--- src/rtl/imm_encode_seq_pkg.sv ---
// rtl/imm_encode_seq_pkg.sv - shared constants, opcodes and FSM encoding for the immediate encoder
package imm_encode_seq_pkg;

    localparam int WORD_LENGTH = 24;
    localparam int REG_BITS    = 4;
    localparam int OPCODE_BITS = 6;

    // Field positions, MSB-first numbering (bit 0 is the word MSB)
    localparam int OPCODE_POS = 0;
    localparam int REG_POS    = 6;
    localparam int IMM_POS    = 10;

    localparam logic [OPCODE_BITS-1:0] OP_LDI  = 6'h11;
    localparam logic [OPCODE_BITS-1:0] OP_LDIL = 6'h12;
    localparam logic [OPCODE_BITS-1:0] OP_ORIL = 6'h13;

    typedef enum logic [1:0] {
        IDLE        = 2'd0,
        EMIT_FIRST  = 2'd1,
        EMIT_SECOND = 2'd2
    } seq_state_e;

endpackage

--- src/rtl/imm_encode_seq_fit_check.sv ---
// rtl/imm_encode_seq_fit_check.sv - combinational test whether a word fits the signed short immediate
module imm_fit_check #(
    parameter int WORD_LENGTH = 24,
    parameter int IMM_BITS    = 14
) (
    input  logic [WORD_LENGTH-1:0] value,
    output logic                   fits
);
    localparam int TOP_BITS = WORD_LENGTH - IMM_BITS + 1;

    logic [TOP_BITS-1:0] top;

    // Sign-extension bits plus the immediate's own sign bit must all agree
    assign top  = value[WORD_LENGTH-1 -: TOP_BITS];
    assign fits = (top == '0) || (top == '1);

endmodule

--- src/rtl/imm_encode_seq.sv ---
// rtl/imm_encode_seq.sv - turns a constant into an LDI or an LDIL/ORIL instruction sequence
module imm_encode_seq #(
    parameter int WORD_LENGTH = imm_encode_seq_pkg::WORD_LENGTH,
    parameter int REG_BITS    = imm_encode_seq_pkg::REG_BITS
) (
    input  logic                   clk,
    input  logic                   rst,
    input  logic                   in_valid,
    output logic                   in_ready,
    input  logic [WORD_LENGTH-1:0] in_value,
    input  logic [REG_BITS-1:0]    in_reg,
    output logic                   out_valid,
    input  logic                   out_ready,
    output logic [WORD_LENGTH-1:0] out_instr,
    output logic                   out_last
);
    import imm_encode_seq_pkg::*;

    localparam int IMM_BITS = WORD_LENGTH - OPCODE_BITS - REG_BITS;
    localparam int LOW_BITS = WORD_LENGTH - IMM_BITS;
    localparam int PAD_BITS = IMM_BITS - LOW_BITS;

    seq_state_e            state;
    logic [LOW_BITS-1:0]   hold_low;
    logic [REG_BITS-1:0]   hold_reg;
    logic                  fits;
    logic                  accept;
    logic [WORD_LENGTH-1:0] first_word;
    logic [WORD_LENGTH-1:0] second_word;

    imm_fit_check #(
        .WORD_LENGTH (WORD_LENGTH),
        .IMM_BITS    (IMM_BITS)
    ) u_fit (
        .value (in_value),
        .fits  (fits)
    );

    // Ready in IDLE and also while the final word is being taken, so streams have no bubble
    assign in_ready = !rst && ((state == IDLE) || (out_valid && out_last && out_ready));
    assign accept   = in_valid && in_ready;

    always_comb begin
        first_word = {OP_LDIL, in_reg, in_value[WORD_LENGTH-1 -: IMM_BITS]};
        if (fits) begin
            first_word = {OP_LDI, in_reg, in_value[IMM_BITS-1:0]};
        end
    end

    assign second_word = {OP_ORIL, hold_reg, {PAD_BITS{1'b0}}, hold_low};

    always_ff @(posedge clk or posedge rst) begin
        if (rst) begin
            state     <= IDLE;
            out_valid <= 1'b0;
            out_last  <= 1'b0;
            out_instr <= '0;
            hold_low  <= '0;
            hold_reg  <= '0;
        end else if (accept) begin
            hold_low  <= in_value[LOW_BITS-1:0];
            hold_reg  <= in_reg;
            out_instr <= first_word;
            out_last  <= fits;
            out_valid <= 1'b1;
            state     <= EMIT_FIRST;
        end else begin
            case (state)
                IDLE: ;
                EMIT_FIRST, EMIT_SECOND: begin
                    if (out_ready) begin
                        if (out_last) begin
                            state     <= IDLE;
                            out_valid <= 1'b0;
                            out_last  <= 1'b0;
                        end else begin
                            state     <= EMIT_SECOND;
                            out_instr <= second_word;
                            out_last  <= 1'b1;
                        end
                    end
                end
                default: begin
                    state     <= IDLE;
                    out_valid <= 1'b0;
                    out_last  <= 1'b0;
                end
            endcase
        end
    end

endmodule

--- config.mk ---
export PLATFORM = asap7
export DESIGN_NAME = imm_encode_seq
export DESIGN_NICKNAME = d
export VERILOG_FILES = /design/src/rtl/imm_encode_seq_pkg.sv /design/src/rtl/imm_encode_seq_fit_check.sv /design/src/rtl/imm_encode_seq.sv
export SDC_FILE = /design/constraint.sdc
export NUM_CORES = 1
export LEC_CHECK = 0
export BUFFER_PORTS_ARGS = -buffer_cell BUFx4_ASAP7_75t_R
export CORE_MARGIN = 1
export CORE_UTILIZATION = 49
export CORNER = TC
export CTS_CLUSTER_DIAMETER = 8
export DETAILED_ROUTE_END_ITERATION = 6
export GPL_ROUTABILITY_DRIVEN = 0
export HOLD_SLACK_MARGIN = 10.0
export PLACE_DENSITY = 0.8
export RECOVER_POWER = 25
export SYNTH_ARGS = -nofsm -noshare
export SYNTH_HDL_FRONTEND = slang
export SYNTH_HIERARCHICAL = 1
export SYNTH_MINIMUM_KEEP_SIZE = 0
export SYNTH_SLANG_ARGS = --single-unit
--- constraint.sdc ---
# times in ps, capacitances in fF
create_clock -name clk -period 322 [get_ports clk]
set_input_delay 48.3 -clock clk [delete_from_list [all_inputs] [get_ports clk]]
set_output_delay 48.3 -clock clk [all_outputs]
set_load 10 [all_outputs]
==> impl_metrics.tcl, run 1 <==
set metrics [dict create \
    fin_crit_sh_pct 96.9 \
    regArea_um2 14.8 \
    final_common_cell "BUFx4" \
    drt_iter0_drc 41 \
    async_flop_share_pct 100 \
    grt_pass1_wl_um 1060 \
    netlist_area_um2 31.3 \
    synth_cells 225 \
    worstSetupStartpointType "flip-flop" \
    die_area_um2 99.9 \
    synth.distinct_cells 29 \
    clk_latency_ps 53 \
    clock_sinks 39 \
    crit_fanout 5 \
    p_leak_nw 28.7 \
    start_util_pct 50.4 \
    ioPinCount 59 \
    rows 29 \
    yosysTopAreaCell "DFFASRHQNx1" \
    ys_seq_elements 39 \
    core-area_um2 62.2 \
    numCtsBuffers 5 \
    slew_violations 0 \
    largest_register_ffs 21 \
    hpwlAfterDp_um 504 \
    wl_m2_um 230 \
    yosysTopAreaCellShare_pct 47.2 \
    synth_seq_area_share_pct 47.2 \
    grt_max_degree 31 \
    top_layer_used "M5" \
    clk_pin_slew_ps 37 \
    wl_m4_um 67 \
    fin_total_pwr_w 0.000806 \
    gr-usage-all-layers_pct 8.37 \
    m3_length_um 329 \
    cts_setup_buffers 0 \
    worstPathRequired_ps 274 \
    dpl_cell_area_um2 39.6 \
    critPathArrivalTime_ps 264 \
    detail-route-antenna-nets 0 \
    ctsResizeCount 0 \
    ys_warn_count 33 \
    worst_slack_ps 10.0 \
    dr.pass1.iters 3 \
    cp-end-kind "primary output" \
    clockBufferDepth 2 \
    rsz0062_at_grt "false" \
    port_buffers 55 \
    finalSetupViolations 0 \
    area_growth_pct 28.3 \
    pre_cts_slack_ps 3.50 \
    root_buffer "BUFx2" \
    cts_tree "done" \
    fmax_mhz 3210 \
    via_per_inst 6.41 \
    syn_area_per_cell_um2 0.139 \
    drc_errors 0 \
    powerDensity_mw_per_mm2 20000 \
    relSlewSlack_pct 59.1 \
    vdd.ir_drop.worst_mv 4.46 \
    status "complete, no violations" \
    num_antenna_cells 0 \
    hold_viol 0 \
    die_y_um 10.0 \
    worst-setup-path-type "reg2out" \
    nets 351 \
    filler_cell_count 348 \
    dr_total_vias 2424 \
    final_area_um2 40.2 \
    overflow 0 \
    multiInputGateArea_um2 13.2 \
    totalWireLength_um 662 \
    cts_max_level 2 \
    final_cell_mix "BUFx4 (55), INVx1 (43), DFFASRHQNx1 (39), TIEHIx1 (39), AO21x1 (19)" \
    worstHoldPathType "in2reg" \
    fin_worst_skew_ps 5.52 \
    synthFlopType "DFFASRHQNx1" \
    max_cap_viol_count 0 \
    period_needed_ps 312 \
    wl_per_cell_um 1.75 \
    finalSetupTns_ps 0 \
    die_w_um 10.0 \
    synth.area.top_cells "DFFASRHQNx1 (47%), INVx1 (6.0%), AO21x1 (5.3%)" \
    final_util_pct 64.7 \
    tightest_slew_ps 131 \
    drive_gt1_share_pct 35.9 \
    grt_pass1_vias 2336 \
]
-- final cells by class --
| cell class | instances | area share, % |
|---|---|---|
| sequential | 39 | 36.8 |
| multi-input combinational | 126 | 32.9 |
| timing repair buffer | 62 | 15.4 |
| inverter | 43 | 4.68 |
| tie | 42 | 4.57 |
| tap | 58 | 4.21 |
| clock buffer | 6 | 1.09 |
| clock inverter | 2 | 0.363 |
-- cell families (layout without fill, tap and decap cells) --
group,Yosys count,in the layout,synth area share [%]
AO/OA/AOI/OAI,61,61,22.0
XOR/XNOR,1,1,0.512
adder cells (fa/ha/maj),1,1,0.419
buffers and inverters,58,113,10.3
flip-flops,39,39,47.2
other,2,42,0.279
AND/OR/NAND/NOR,63,63,19.3
-- report_power, final --
group / total (W) / switching, W / internal [W]
Combinational: 0.000471 / 0.000296 / 0.000175
Clock: 0.0000689 / 0.0000474 / 0.0000215
Sequential: 0.000266 / 0.0000309 / 0.000235
-- path summary, 6_finish.rpt --
path / start / endpoint / slack (ps) / depth (start not counted)
max: state[1] / in_ready / 10 / 4
min: in_valid / out_instr[13] / 23 / 2
max reg2reg: state[1] / out_instr[2] / 65 / 5
min reg2reg: out_instr[22] / out_instr[22] / 54 / 1
max in group asynchronous: rst / state[0] / 166 / 4
min in group asynchronous: rst / out_instr[0] / 36 / 3
-- what timing repair did --
action                     4_1_cts  5_1_grt
hold endpoints to repair         9        0
hold buffers                     1        0
setup endpoints to repair        0        0
-- worst max-delay path: stages, from the launching register on --
cell	delay, ps
DFFASRHQNx1	82
AND2x4	35
AO21x1	26
AND2x2	26
BUFx4	38
-- stage by stage --
step	std cells	hold WS, ps
finish	378	23.1
global placement	369	56.4
detailed placement	369	56.9
floorplan	265	53.8
CTS	378	20.9
global route	378	20.3
-- synthesized netlist by cell type, types with 4 or more instances --
cell and count:
INVx1 43, DFFASRHQNx1 39, AO21x1 19, AND2x2 16, OR3x1 12, AND4x1 11, AOI21x1 11, OA21x2 11
AND3x1 10, BUFx2 10, AO221x2 7, AO32x1 5, NAND2x1 4
-- metal layers --
metal | up-vias | track usage, %
M7 | - | 0
M6 | 0 | 0
M5 | 0 | 3.13
M4 | 40 | 2.79
M3 | 167 | 17.4
M2 | 1310 | 17.4
M1 | 907 | -
No activity file was read; power rests on OpenSTA's default activity.
==> inputs of run 2 (changes only) <==
--- a/config.mk
+++ b/config.mk
@@ -5,9 +5,10 @@
 export SDC_FILE = /design/constraint.sdc
 export NUM_CORES = 1
 export LEC_CHECK = 0
+export ABC_AREA = 1
 export BUFFER_PORTS_ARGS = -buffer_cell BUFx4_ASAP7_75t_R
 export CORE_MARGIN = 1
-export CORE_UTILIZATION = 49
+export CORE_UTILIZATION = 50
 export CORNER = TC
 export CTS_CLUSTER_DIAMETER = 8
 export DETAILED_ROUTE_END_ITERATION = 6
==> impl_metrics.tcl, run 2 <==
set metrics [dict create \
    status "complete, no violations" \
    die_y_um 10.2 \
    slowest_stage "DFFASRHQNx1" \
    cp-end-kind "primary output" \
    m4_usage_pct 4.13 \
    cts_tree "done" \
    ys_warn_count 33 \
    drt_iter0_drc 18 \
    filler_cell_count 364 \
    rows 30 \
    drc_errors 0 \
    final_area_um2 43.4 \
    hpwlAfterDp_um 472 \
    hold_buffers 0 \
    nets 391 \
    synthFlopType "DFFASRHQNx1" \
    synth_most_common_cell "INVx1" \
    cts_max_level 2 \
    area_growth_pct 28.2 \
    cts_setup_buffers 0 \
    drive_gt1_share_pct 27.2 \
    timing.critical_path.cells "INVx2 > NAND3x1 > AOI21x1 > BUFx4" \
    vdd.ir_drop.worst_mv 4.08 \
    final_util_pct 65.7 \
    start_util_pct 51.3 \
    worst-setup-path-type "reg2out" \
    netlist_area_um2 33.9 \
    hold_viol 0 \
    die_w_um 10.2 \
    clockBufferDepth 2 \
    critPathArrivalTime_ps 261 \
    dpl_cell_area_um2 42.6 \
    tightest_slew_ps 135 \
    root_buffer "BUFx2" \
    worstSetupStartpointType "flip-flop" \
    p_int_w 0.000465 \
    grt_pass1_wl_um 1030 \
    p_sw_w 0.000435 \
    post-place-cells 411 \
    ctsResizeCount 0 \
    fin_crit_sh_pct 96.1 \
    numCtsBuffers 5 \
    pwr-share-clk_pct 9.4 \
    relSlewSlack_pct 57.9 \
    gr-usage-all-layers_pct 7.90 \
    yosysTopAreaCell "DFFASRHQNx1" \
    max_cap_viol_count 0 \
    grt_pass1_vias 2354 \
    synth_fa_ha_area_share_pct 0.387 \
    yosys.area_share.simple_pct 25.6 \
    synth_xor_area_share_pct 0.474 \
    p_leak_nw 30.3 \
    grt_max_degree 32 \
    synth_comb_area_leader "simple AND/OR/NAND/NOR gates" \
    core-area_um2 66.0 \
    swShare_pct 48.3 \
    largest_register_ffs 21 \
    final_cell_mix "BUFx4 (55), INVx1 (46), DFFASRHQNx1 (39), TIEHIx1 (39), NOR2x1 (34)" \
    syn_area_per_cell_um2 0.129 \
    finalNonFillerCells 420 \
    synth_commonest_cells "INVx1 (46), DFFASRHQNx1 (39), NOR2x1 (34)" \
    clk_pin_slew_ps 35 \
    dr_total_vias 2347 \
    fmax_mhz 3230 \
    synth_compound_area_share_pct 19.8 \
    dr.pass1.iters 3 \
    synth.distinct_cells 22 \
    slew_violations 0 \
    m2_usage_pct 17.3 \
    port_buffers 55 \
    synth_seq_area_share_pct 43.7 \
    final_common_cell "BUFx4" \
    holdWs_ps 17.3 \
    grtUsagem3_pct 15.0 \
    ys_seq_elements 39 \
    yosysTopAreaCellShare_pct 43.7 \
    worstPathRequired_ps 274 \
    finalSetupTns_ps 0 \
    powerDensity_mw_per_mm2 20800 \
    cp_num_buf_inv 2 \
    ioPinCount 59 \
    synth.area.top_cells "DFFASRHQNx1 (44%), NOR2x1 (8.8%), NAND2x1 (8.0%)" \
    wl_per_cell_um 1.44 \
    finalSetupViolations 0 \
    clock_sinks 39 \
    sequentialPowerShare_pct 29.9 \
    crit_fanout 6 \
    cpLargestDelayFamily "flip-flops" \
    clk_latency_ps 53 \
    totalWireLength_um 603 \
    detail-route-antenna-nets 0 \
    overflow 0 \
    pwr-share-comb_pct 60.7 \
    critPathMaxStageDelay_ps 85 \
    num_antenna_cells 0 \
    rsz0062_at_grt "false" \
    period_needed_ps 310 \
    worstHoldPathType "in2reg" \
    via_per_inst 5.59 \
    async_flop_share_pct 100 \
    fin_worst_skew_ps 4.21 \
    synth_cells 262 \
    grt-busiest-layer "M2" \
    die_area_um2 105 \
]
-- run 2: cell types whose count changed after synthesis, moves of 7 or more --
cell,before,now
AO221x2,7,0
AND3x1,10,1
OAI21x1,1,15
AND4x1,11,0
NOR2x1,2,34
AO21x1,19,26
OR3x1,12,0
NAND2x1,4,31
AOI21x1,11,23
OA21x2,11,0
-- run 2: kinds of logic after synthesis --
logic type | count (synthesis)
flops | 39
compound gates | 64
fa+ha+maj | 1
xor+xnor | 1
simple gates | 93
buf+inv | 62
other cells | 2
-- run 2: power by group through the flow --
| stage | clock, W | combinational (W) | sequential (W) |
|---|---|---|---|
| global placement | 0 | 0.000546 | 0.000274 |
| floorplan | 0 | 0.000443 | 0.000271 |
| finish | 0.0000847 | 0.000547 | 0.000269 |
| CTS | 0.0000859 | 0.000552 | 0.000270 |
| global route | 0.0000904 | 0.000571 | 0.000273 |
| detailed placement | 0 | 0.000550 | 0.000275 |
-- run 2: metrics by stage --
| stage | total power, W | setup slack [ps] |
|---|---|---|
| final | 0.000901 | 12.5 |
| after global routing | 0.000935 | 0.411 |
| after CTS | 0.000907 | 11.3 |
| after detailed placement | 0.000825 | 37.1 |
| after global placement | 0.000820 | 46.8 |
| after floorplan | 0.000714 | 48.1 |
-- run 2: final timing paths --
check / end / slack (ps) / cells after the start / startpoint
setup / recovery: in_ready / 12 / 4 / out_last
hold / removal: hold_low[7] / 17 / 2 / in_value[7]
setup reg to reg: out_instr[18] / 36 / 7 / state[1]
hold reg to reg: out_instr[11] / 55 / 1 / out_instr[11]
max in group asynchronous: out_instr[2] / 182 / 4 / rst
min in group asynchronous: out_instr[17] / 30 / 3 / rst
-- run 2: layout make-up --
| cell class | count | area, um^2 | share of cell area [%] |
|---|---|---|---|
| Clock buffer | 8 | 0.787 | 1.81 |
| Inverter | 48 | 2.14 | 4.94 |
| Multi-Input combinational cell | 159 | 15.7 | 36.1 |
| Sequential cell | 39 | 14.8 | 34.1 |
| Tap cell | 60 | 1.75 | 4.03 |
| Tie cell | 42 | 1.84 | 4.23 |
| Timing Repair Buffer | 64 | 6.43 | 14.8 |
-- run 2: worst reg2reg max path, stage delays in order, from the launching register on --
cell	delay, ps
DFFASRHQNx1	80
NAND2x2	30
AOI21x1	19
NAND3x1	21
BUFx3	58
NOR2x1	37
NOR2x1	25
OAI21x1	15
-- run 2: routing by layer --
metal | wire length [um] | vias up
M7 | 0 | -
M6 | 0 | 0
M5 | 26 | 0
M4 | 73 | 30
M3 | 280 | 135
M2 | 223 | 1238
M1 | - | 944
==> inputs of run 3 (changes only) <==
--- a/config.mk
+++ b/config.mk
@@ -14,7 +14,7 @@
 export DETAILED_ROUTE_END_ITERATION = 6
 export GPL_ROUTABILITY_DRIVEN = 0
 export HOLD_SLACK_MARGIN = 10.0
-export PLACE_DENSITY = 0.8
+export PLACE_DENSITY = 0.77
 export RECOVER_POWER = 25
 export SYNTH_ARGS = -nofsm -noshare
 export SYNTH_HDL_FRONTEND = slang
==> constraint.sdc (replaced) <==
# times in ps, capacitances in fF
create_clock -name clk -period 380 [get_ports clk]
set_input_delay 57 -clock clk [delete_from_list [all_inputs] [get_ports clk]]
set_output_delay 57 -clock clk [all_outputs]
set_load 10 [all_outputs]
==> impl_metrics.tcl, run 3 (same netlist as run 2, synthesis figures left out) <==
set metrics [dict create \
    status "complete, no violations" \
    finalNonFillerCells 417 \
    regArea_um2 14.8 \
    wl_per_cell_um 1.45 \
    worstHoldPathType "in2reg" \
    port_buffers 55 \
    worstReg2RegStart "state[1]" \
    vdd.ir_drop.worst_mv 3.83 \
    largest_register_ffs 21 \
    hold_end "hold_low[0]" \
    r2r_end "out_instr[18]" \
    rsz0062_at_grt "false" \
    slew_violations 0 \
    p_leak_nw 29.6 \
    ioPinCount 59 \
    dr_total_vias 2354 \
    dpl_cell_area_um2 42.4 \
    filler_cell_count 381 \
    wl_m2_um 219 \
    p_sw_w 0.000372 \
    finalSetupTns_ps 0 \
    hold_buffers 0 \
    grt_pass1_vias 2282 \
    critPathArrivalTime_ps 262 \
    wl_m4_um 62 \
    cp-end-kind "primary output" \
    rows 30 \
    m3_length_um 288 \
    powerDensity_mw_per_mm2 17500 \
    area_growth_pct 26.8 \
    final_common_cell "BUFx4" \
    min_path_cells 2 \
    num_antenna_cells 0 \
    die_y_um 10.2 \
    clock_sinks 39 \
    max_cap_viol_count 0 \
    via_per_inst 5.65 \
    drc_errors 0 \
    root_buffer "BUFx2" \
    relSlewSlack_pct 52.3 \
    drive_gt1_share_pct 26.6 \
    post-place-cells 409 \
    top_layer_used "M5" \
    final_cell_mix "BUFx4 (55), INVx1 (46), DFFASRHQNx1 (39), TIEHIx1 (39), NOR2x1 (34)" \
    gr-usage-all-layers_pct 7.63 \
    dr.pass1.iters 4 \
    cts_setup_buffers 0 \
    clockBufferDepth 2 \
    sequentialPowerShare_pct 30.4 \
    multiInputGateArea_um2 15.7 \
    slowest_stage "DFFASRHQNx1" \
    fmax_mhz 3140 \
    nets 388 \
    hold_viol 0 \
    cts_tree "done" \
    grt_max_degree 30 \
    clk_latency_ps 54 \
    timing.critical_path.cells "INVx2 > NAND3x1 > AOI21x1 > BUFx4" \
    fin_total_pwr_w 0.000750 \
    overflow 0 \
    core-area_um2 66.0 \
    tightest_slew_ps 153 \
    worst-setup-path-type "reg2out" \
    start_util_pct 51.3 \
    period_needed_ps 319 \
    die_w_um 10.2 \
    final_area_um2 43.0 \
    ctsResizeCount 0 \
    drt_iter0_drc 50 \
    r2r_cells 7 \
    swShare_pct 49.6 \
    fin_crit_sh_pct 83.9 \
    holdWs_ps 22.8 \
    critPathMaxStageDelay_ps 86 \
    totalWireLength_um 604 \
    detail-route-antenna-nets 0 \
    p_int_w 0.000378 \
    finalSetupViolations 0 \
    clk_pin_slew_ps 39 \
    hpwlAfterDp_um 471 \
    crit_fanout 6 \
    cts_max_level 2 \
    die_area_um2 105 \
    hold_start "in_value[0]" \
    pwr-share-clk_pct 7.8 \
    grt_pass1_wl_um 1010 \
    numCtsBuffers 5 \
    worstSetupStartpointType "flip-flop" \
    fin_worst_skew_ps 4.94 \
    worstPathRequired_ps 323 \
    pwr-share-comb_pct 61.8 \
    reg2reg_slack_ps 87 \
]
run 3: worst max path at each step:
stage                       startpoint      endpoint  slack (ps)  depth (start not counted)
final                         out_last      in_ready          61                          4
after global routing          out_last      in_ready          51                          4
after CTS                     out_last      in_ready          60                          4
after detailed placement  in_value[18]  out_instr[9]          75                         11
after global placement    in_value[18]  out_instr[9]          82                         11
after floorplan               out_last  out_instr[9]         106                          6
run 3: area by class of cell:
class | instances | area share (%)
multi-input combinational | 159 | 36.5
sequential | 39 | 34.4
timing repair buffer | 61 | 14.4
inverter | 48 | 4.99
tie | 42 | 4.28
tap | 60 | 4.07
clock buffer | 6 | 1.02
clock inverter | 2 | 0.339
run 3: per-stage QoR:
step                      utilization [%]  setup slack [ps]
after floorplan                         -               106
after global placement               64.3              81.9
after detailed placement             64.3              75.3
after CTS                            65.1              59.6
after global routing                 65.0              50.7
final                                65.0              61.2
run 3: power by group through the flow:
| stage | Combinational [W] | Clock (W) | Sequential, W |
|---|---|---|---|
| 2_1_floorplan | 0.000375 | 0 | 0.000230 |
| 3_3_place_gp | 0.000463 | 0 | 0.000232 |
| 3_5_place_dp | 0.000465 | 0 | 0.000233 |
| 4_1_cts | 0.000467 | 0.0000599 | 0.000229 |
| 5_1_grt | 0.000483 | 0.0000633 | 0.000231 |
| 6_report | 0.000463 | 0.0000588 | 0.000228 |
run 3: metal layers:
| metal | global-route usage [%] | up-vias |
|---|---|---|
| M7 | 0 | - |
| M4 | 3.04 | 35 |
| M3 | 14.9 | 133 |
| M2 | 16.5 | 1248 |
| M1 | - | 938 |
| M6 | 0 | 0 |
| M5 | 3.13 | 0 |
run 3: worst max-delay path, delay by kind of cell (launching register included):
family                 cells  cell delay (ps)
AO/OA/AOI/OAI              1               35
flip-flops                 1               86
AND/OR/NAND/NOR            1               13
buffers and inverters      2               73
